## config.mk

```make
export PLATFORM = asap7
export DESIGN_NAME = uart_command_serializer
export DESIGN_NICKNAME = d
export VERILOG_FILES = /design/src/rtl/uart_cmd_pkg.sv /design/src/rtl/uart_tx_stall_timer.sv /design/src/rtl/uart_command_serializer.sv
export SDC_FILE = /design/constraint.sdc
export NUM_CORES = 2
export LEC_CHECK = 0
export BUFFER_PORTS_ARGS = -buffer_cell BUFx4_ASAP7_75t_R
export CAP_MARGIN = 40
export CORE_AREA = 1 1 55.4 33.9
export CORNER = BC
export CTS_CLUSTER_DIAMETER = 30
export DETAILED_ROUTE_END_ITERATION = 6
export DIE_AREA = 0 0 56.4 34.9
export PLACE_DENSITY = 0.75
export SYNTH_ARGS = -nofsm -noshare
export SYNTH_HDL_FRONTEND = slang
export SYNTH_SLANG_ARGS = --single-unit
```

## constraint.sdc

```tcl
# times in ps, capacitances in fF
create_clock -name clk -period 440 [get_ports clk]
set_input_delay 66 -clock clk [delete_from_list [all_inputs] [get_ports clk]]
set_output_delay 66 -clock clk [all_outputs]
set_load 2 [all_outputs]
```

## src/rtl/uart_cmd_pkg.sv

```systemverilog
// Shared definitions for the UART command link (accumulator and serializer).
package uart_cmd_pkg;

  localparam logic [7:0] TERM_BYTE_0   = 8'hBE;
  localparam logic [7:0] TERM_BYTE_1   = 8'hEF;
  localparam int         MAX_CMD_BYTES = 128;

  typedef enum logic [2:0] {
    IDLE    = 3'd0,
    PAYLOAD = 3'd1,
    CHK     = 3'd2,
    TERM0   = 3'd3,
    TERM1   = 3'd4
  } ser_state_t;

endpackage

```

## src/rtl/uart_tx_stall_timer.sv

```systemverilog
// Counts consecutive stalled cycles on the TX handshake; expired fires on the
// TIMEOUT-th stalled cycle so the owner can abort at that clock edge.
module uart_tx_stall_timer #(
  parameter int TIMEOUT = 2000
) (
  input  logic clk,
  input  logic reset,
  input  logic clear,
  input  logic count_en,
  output logic expired
);

  localparam int CW = $clog2(TIMEOUT + 1);

  logic [CW-1:0] count;

  always_ff @(posedge clk) begin
    if (reset || clear) begin
      count <= '0;
    end else if (count_en) begin
      count <= count + CW'(1);
    end else begin
      count <= count;
    end
  end

  assign expired = count_en && (count == CW'(TIMEOUT - 1));

endmodule

```

## src/rtl/uart_command_serializer.sv

```systemverilog
// Emits a buffered command byte-by-byte over valid/ready, followed by BE EF.
// Define CMD_SER_CHECKSUM_EN to insert an XOR checksum byte before the terminator.
module uart_command_serializer
  import uart_cmd_pkg::*;
#(
  parameter int MAX_BYTES = MAX_CMD_BYTES,
  parameter int TIMEOUT   = 2000
) (
  input  logic                   clk,
  input  logic                   reset,
  input  logic [8*MAX_BYTES-1:0] input_data,
  input  logic [7:0]             input_data_size,
  input  logic                   start,
  input  logic                   tx_ready,
  output logic [7:0]             tx_data,
  output logic                   tx_valid,
  output logic                   busy,
  output logic                   done,
  output logic                   error
);

  localparam int IW = $clog2(MAX_BYTES) + 1;
  localparam logic [8:0] MAX_SIZE = 9'(MAX_BYTES);
`ifdef CMD_SER_CHECKSUM_EN
  localparam ser_state_t AFTER_PAYLOAD = CHK;
`else
  localparam ser_state_t AFTER_PAYLOAD = TERM0;
`endif

  ser_state_t             state, state_next;
  logic [IW-1:0]          idx, idx_next;
  logic [7:0]             size_q, size_next;
  logic [8*MAX_BYTES-1:0] payload_q, payload_next;
  logic [7:0]             tx_data_next;
  logic                   tx_valid_next, busy_next, done_next, error_next;
  logic                   hs, expired;
  logic [7:0]             chk_next;
`ifdef CMD_SER_CHECKSUM_EN
  logic [7:0]             chk_q;
`endif

  assign hs = tx_valid && tx_ready;

  uart_tx_stall_timer #(.TIMEOUT(TIMEOUT)) u_stall_timer (
    .clk      (clk),
    .reset    (reset),
    .clear    (hs || !tx_valid),
    .count_en (tx_valid && !tx_ready),
    .expired  (expired)
  );

  always_comb begin
    state_next   = state;
    idx_next     = idx;
    size_next    = size_q;
    payload_next = payload_q;
    error_next   = error;
    done_next    = 1'b0;
`ifdef CMD_SER_CHECKSUM_EN
    chk_next     = chk_q;
`else
    chk_next     = 8'h00;
`endif
    case (state)
      IDLE: begin
        if (start) begin
          if ({1'b0, input_data_size} > MAX_SIZE) begin
            error_next = 1'b1;
          end else begin
            error_next   = 1'b0;
            payload_next = input_data;
            size_next    = input_data_size;
            idx_next     = '0;
            chk_next     = 8'h00;
            state_next   = (input_data_size == 8'd0) ? AFTER_PAYLOAD : PAYLOAD;
          end
        end else begin
          state_next = IDLE;
        end
      end
      PAYLOAD: begin
        if (hs) begin
          chk_next = chk_next ^ tx_data;
          idx_next = idx + IW'(1);
          if (idx + IW'(1) == IW'(size_q)) begin
            state_next = AFTER_PAYLOAD;
          end else begin
            state_next = PAYLOAD;
          end
        end else begin
          state_next = PAYLOAD;
        end
      end
`ifdef CMD_SER_CHECKSUM_EN
      CHK: begin
        if (hs) begin
          state_next = TERM0;
        end else begin
          state_next = CHK;
        end
      end
`endif
      TERM0: begin
        if (hs) begin
          state_next = TERM1;
        end else begin
          state_next = TERM0;
        end
      end
      TERM1: begin
        if (hs) begin
          state_next = IDLE;
          done_next  = 1'b1;
        end else begin
          state_next = TERM1;
        end
      end
      default: state_next = IDLE;
    endcase

    // A stall timeout overrides whatever the frame was doing.
    if (state != IDLE && expired) begin
      state_next = IDLE;
      error_next = 1'b1;
      done_next  = 1'b0;
    end else begin
      state_next = state_next;
    end

    tx_valid_next = 1'b1;
    case (state_next)
      PAYLOAD: tx_data_next = payload_next[{idx_next, 3'b000} +: 8];
      CHK:     tx_data_next = chk_next;
      TERM0:   tx_data_next = TERM_BYTE_0;
      TERM1:   tx_data_next = TERM_BYTE_1;
      default: begin
        tx_data_next  = 8'h00;
        tx_valid_next = 1'b0;
      end
    endcase
    busy_next = (state_next != IDLE);
  end

  always_ff @(posedge clk) begin
    if (reset) begin
      state     <= IDLE;
      idx       <= '0;
      size_q    <= 8'h00;
      payload_q <= '0;
      tx_data   <= 8'h00;
      tx_valid  <= 1'b0;
      busy      <= 1'b0;
      done      <= 1'b0;
      error     <= 1'b0;
    end else begin
      state     <= state_next;
      idx       <= idx_next;
      size_q    <= size_next;
      payload_q <= payload_next;
      tx_data   <= tx_data_next;
      tx_valid  <= tx_valid_next;
      busy      <= busy_next;
      done      <= done_next;
      error     <= error_next;
    end
  end

`ifdef CMD_SER_CHECKSUM_EN
  always_ff @(posedge clk) begin
    if (reset) begin
      chk_q <= 8'h00;
    end else begin
      chk_q <= chk_next;
    end
  end
`endif

endmodule

```

### Word level (Yosys, flattened, before mapping)

Index checks and enable logic that the tools add are counted.

| storage, ports and cells | value |
|---|---|
| latch bits | 0 |
| memories kept | 0 |
| bits in writable memories | 0 |
| memory bits (read-only) | 0 |
| bits in registers | 1,066 |
| output and inout port bits | 12 |
| logic and storage cells | 69 |
| bits of input ports | 1,036 |

| operators by class | value |
|---|---|
| reduce and logical (&&, ||, !) cells | 18 |
| multiply operators | 0 |
| $lt $le $gt $ge | 1 |
| add/sub/neg operators | 2 |
| equality and inequality tests | 10 |
| multiplexer cells | 25 |
| div/mod/pow operators | 0 |
| bitwise logic cells | 2 |
| shifts and indexed selects | 1 |

Operators by type and width:

| operator | number |
|---|---|
| $mux 1024 | 3 |
| $shiftx 1024x12->8 | 1 |
| $mux 8 | 5 |
| $pmux 8 s4 | 1 |
| $mux 3 | 6 |
| $pmux 8 s2 | 1 |
| $pmux 3 s4 | 1 |
| $add 11x1->11 const B | 1 |
| $eq 11x11->1 const B | 1 |
| $eq 3x2->1 const B | 3 |
| $add 8x1->8 const B | 1 |
| $eq 8x8->1 | 1 |
| $gt 8x8->1 const B | 1 |
| $logic_not 8->1 | 1 |
| $eq 3x1->1 const B | 2 |
| $eq 3x3->1 const B | 2 |
| $mux 1 | 6 |
| $reduce_bool 3->1 | 2 |
| $logic_and 1x1->1 | 4 |
| $mux 2 | 2 |
| $reduce_bool 2->1 | 2 |
| $reduce_or 4->1 | 1 |
| $logic_not 3->1 | 1 |
| $ne 3x3->1 const B | 1 |
| 6 further kinds | 9 |

### Longest topological paths before layout

| logic depth | value |
|---|---|
| word-level depth | 9 |
| mapped depth | 16 |
| mapped depth without buffers | 10 |

### By module

A second synthesis with hierarchy kept.

| unflattened totals | value |
|---|---|
| cells, all modules | 7,113 |
| area, all modules | 899.863 µm² |

Modules (own cells, without submodules):

| module | sequential area each (µm²) | instances | area each (µm²) | cells each |
|---|---|---|---|---|
| uart_command_serializer | 307.346 | 1 | 892.150 | 7,056 |
| uart_tx_stall_timer | 3.208 | 1 | 7.713 | 57 |

### Worst setup path after synthesis

No wires, ideal clock.

| path | value |
|---|---|
| path kind | in2reg |
| start point | in input_data_size[6] |
| end point | reg tx_data[2] |
| setup time | 15.2 ps |
| arrival time | 342.3 ps |
| setup slack | 82.5 ps |
| required time | 424.8 ps |
| path buffers | 4 |
| cell stages on the path | 14 |
| cells stage by stage | OR4x1 OR3x1 AO21x1 BUFx3 AND3x1 BUFx6f BUFx6f BUFx2 AO21x1 OA211x2 OA33x2 NAND3x1 AND4x1 AO211x2 |

| on the way | value |
|---|---|
| longest elaborated chain between the ends | 8 |
| elaborated cells between the ends (all ways) | 20 |
| classes of those cells | 1 x order compare; 5 x eq/ne; 1 x shift; 12 x mux; 1 x reduce/logical |

RTL lines:

| element | line | text |
|---|---|---|
| start, declared | uart_command_serializer.sv:12 | `input logic [7:0] input_data_size,` |
| branches (longest 8 deep; another with $gt 8x8->1) | - |  |
| end signal, assigned | uart_command_serializer.sv:160 | `tx_data <= tx_data_next;` |
| end, declared | uart_command_serializer.sv:15 | `output logic [7:0] tx_data,` |

Parallel ways; which one is timed is not known.
A chain may end at the register's enable or synchronous reset.

### Worst setup path in the final report

| path | value |
|---|---|
| start point | reg state[0] |
| end point | reg tx_data[0] |

| on the way | value |
|---|---|
| longest elaborated chain between the ends | 6 |
| elaborated cells between the ends (all ways) | 20 |
| classes of those cells | 8 x eq/ne; 1 x shift; 8 x mux; 3 x reduce/logical |

RTL lines:

| element | line | text |
|---|---|---|
| start, declared | uart_command_serializer.sv:30 | `ser_state_t state, state_next;` |
| start signal, assigned | uart_command_serializer.sv:156 | `state <= state_next;` |
| branches (longest 6 deep; another with $shiftx 1024x12->8) | - |  |

Parallel ways; which one is timed is not known.

==> results_dict.tcl <==
set metrics [dict create \
    status "finished with violations" \
    violations "setup timing" \
    cts_buffers 50 \
    io_buffers 1047 \
    period_needed_ps 441 \
    critPathKind "reg -> reg" \
    n_fill_cell 8588 \
    synth_comb_area_leader "compound AO/OA/AOI/OAI gates" \
    cp_max_fo 65 \
    multi_input_area_um2 431 \
    grt_max_degree 153 \
    arrival_ps 517 \
    initial_core_util_pct 44.7 \
    fin_ws_ps -1.18 \
    ys_types 41 \
    htreeDepth 2 \
    hold_ws_ps 7.06 \
    ff2ff_path_depth 10 \
    cts_sinks 1065 \
    die_w_um 56.4 \
    dr.pass1.iters 6 \
    synth.most_common_cell "DFFHQNx1" \
    core-area_um2 1770 \
    synth_xor_area_share_pct 0.263 \
    totalWireLength_um 30600 \
    synth_area_leaders "DFFHQNx1, OA211x2, NAND2x1" \
    yosysTopAreaCell "DFFHQNx1" \
    dpl.hpwl_um 23600 \
    synth-simple-area-share_pct 20.8 \
    layout-drive-gt1-share_pct 44.5 \
    ys_seq_area_share_pct 39.1 \
    globalRouteOverflowTotal 0 \
    worstHoldPathType "in -> reg" \
    ys_seq_elements 1065 \
    hold_viol 0 \
    synth_top_flop_cell "DFFHQNx1" \
    syn_area_um2 794 \
    worst_setup_path_start_kind "flip-flop" \
    synth_top_area_share_pct 39.1 \
    synthAdderAreaFrac_pct 0 \
    syn_inst 6000 \
    route.detailed.drc 0 \
    crit_end "tx_data[0]" \
    period_share_pct 100 \
    setup_viol 1 \
    utilization_pct 52.9 \
    antenna_left 0 \
    synth_nets 7036 \
    skew_ps 12.6 \
    clk_latency_ps 84 \
    reg2reg_to "tx_data[0]" \
    die_area_um2 1970 \
    synthArstFlopShare_pct 0 \
    clk_path_buf_depth 3 \
    path_buf_inv 1 \
    cp_cell_sequence "OR4x2 > OR2x4 > NAND2x2 > BUFx6f > AOI221x1 > OR3x1 > OA211x2 > OR4x1 > OA221x2 > AO221x1" \
    power_density_nw_per_um2 9570 \
    startpoint "state[0]" \
    drv_slew 0 \
    reg2reg_from "state[0]" \
    synth_warnings 1 \
    cap_viol_max_count 0 \
    nNetsFinal 7985 \
    cts_root_buf "BUFx16f" \
    grt_pass1_vias 57600 \
    worstMarginPinSlew_ps 305 \
    synthToLayoutAreaGrowth_pct 18.2 \
    crit_path_max_incr_delay_ps 61 \
    p_leak_nw 627 \
    routed_via_density 9.21 \
    max_freq_ghz 2.27 \
    io_pins 1048 \
    drt_iter0_drc 2203 \
    endpoint_kind "flip-flop" \
    grt_pass1_wl_um 41100 \
    place_ws_ps -1.28 \
    crit_cells 10 \
    ff_latch_area_um2 311 \
    rsz0062_at_grt "false" \
    worstPathRequired_ps 516 \
    grt_usage_pct 17.7 \
    vdd_drop_max_uv 7770 \
    diodes 0 \
    gp_congestion 0.637 \
    slowest_stage "DFFHQNx1" \
    setup_tns_ps -1.18 \
    die_h_um 34.9 \
    clk_pin_slew_ps 22 \
    regToRegSetupSlack_ps -1 \
    cts_tree "built" \
    rows 121 \
    path_delay_family "simple AND/OR/NAND/NOR gates" \
    via_count 67700 \
    syn-mean-instance-area_um2 0.132 \
    synth_common_cells "DFFHQNx1, NAND2x1, OA211x2, BUFx2, AO21x1" \
    wl_per_cell_um 4.17 \
    relSlewSlack_pct 4.65 \
    synth_compound_gate_area_share_pct 33.1 \
]
## metrics by stage
stage	instances	power, mW	area [µm²]
3_3_place_gp	7001	5.86	890
3_5_place_dp	7007	5.86	892
4_1_cts	7347	8.93	938
5_1_grt	7353	9.10	939
2_1_floorplan	6000	5.30	794
6_report	7353	8.98	939
## kinds of logic (layout without fill, tap and decap cells)
kind of cell,count (synthesis),in the layout
xor+xnor,13,13
compound gates,2293,2293
simple gates,1862,1862
buf+inv,767,1755
flops,1065,1065
## cell type report
class	instances	area share, %
multi-input combinational	4168	45.9
sequential	1065	33.1
tap	365	1.13
inverter	128	0.601
clock buffer	79	2.78
timing repair buffer	1536	16.3
clock inverter	12	0.186
## how the worst min path moves through the flow
stage	from	endpoint	slack, ps	cells after the start
5_1_grt	input_data[254]	payload_q[254]	2	2
4_1_cts	input_data[141]	payload_q[141]	0.004	2
6_report	input_data[77]	payload_q[77]	7	2
3_3_place_gp	payload_q[129]	payload_q[129]	44	3
2_1_floorplan	payload_q[133]	payload_q[133]	43	2
3_5_place_dp	payload_q[386]	payload_q[386]	44	2
## sequential cells by signal, indices dropped and copies added (netlist names)
name                 count
payload_q             1024
u_stall_timer.count     11
idx                      8
size_q                   8
tx_data                  8
state                    3
done                     1
error                    1
tx_valid                 1
## power by group
part	leakage, nW	internal (mW)	total, mW	switching [mW]
registers	174	3.94	4.11	0.168
logic	425	0.949	1.72	0.774
clock network	27.6	1.78	3.15	1.37
total	627	6.67	8.98	2.31
## layout by cell type (no fill, tap or decap), types with 36 or more instances in the layout
cell,synthesis,final
AO21x1,593,592
OR3x1,140,140
BUFx3,33,146
NAND2x1,860,859
BUFx4,0,1046
AOI211x1,50,50
AO221x1,137,136
AND3x1,101,100
AO22x1,93,93
OA31x2,36,36
AND2x2,194,192
INVx1,127,126
OA21x2,398,398
AND4x1,38,37
DFFHQNx1,1065,1063
BUFx2,598,255
AOI21x1,91,91
BUFx24,0,49
OA211x2,751,751
BUFx6f,5,86
NOR2x1,477,476
## per-layer routing
| layer | global-route usage, % | vias up | routed length, µm |
|---|---|---|---|
| M5 | 5.92 | 20 | 1760 |
| M2 | 38.9 | 36600 | 9950 |
| M7 | 0 | - | 0 |
| M6 | 0.0404 | 2 | 20 |
| M4 | 9.42 | 1141 | 5240 |
| M1 | - | 23200 | - |
| M3 | 33.4 | 6763 | 13700 |
## worst reg2reg max path: stages (launching register included)
cell and delay [ps]:
DFFHQNx1 61, OR4x2 51, OR2x4 37, NAND2x2 16, BUFx6f 20, AOI221x1 122, OR3x1 28, OA211x2 26
OR4x1 32, OA221x2 25, AO221x1 22
## timing repair
action,4_1_cts,5_1_grt
hold buffers,249,0
endpoints found under the hold margin,249,0
endpoints found under the setup margin,0,3
setup buffers,0,6
resized for setup,0,3
(Power assumes the default switching activity.)
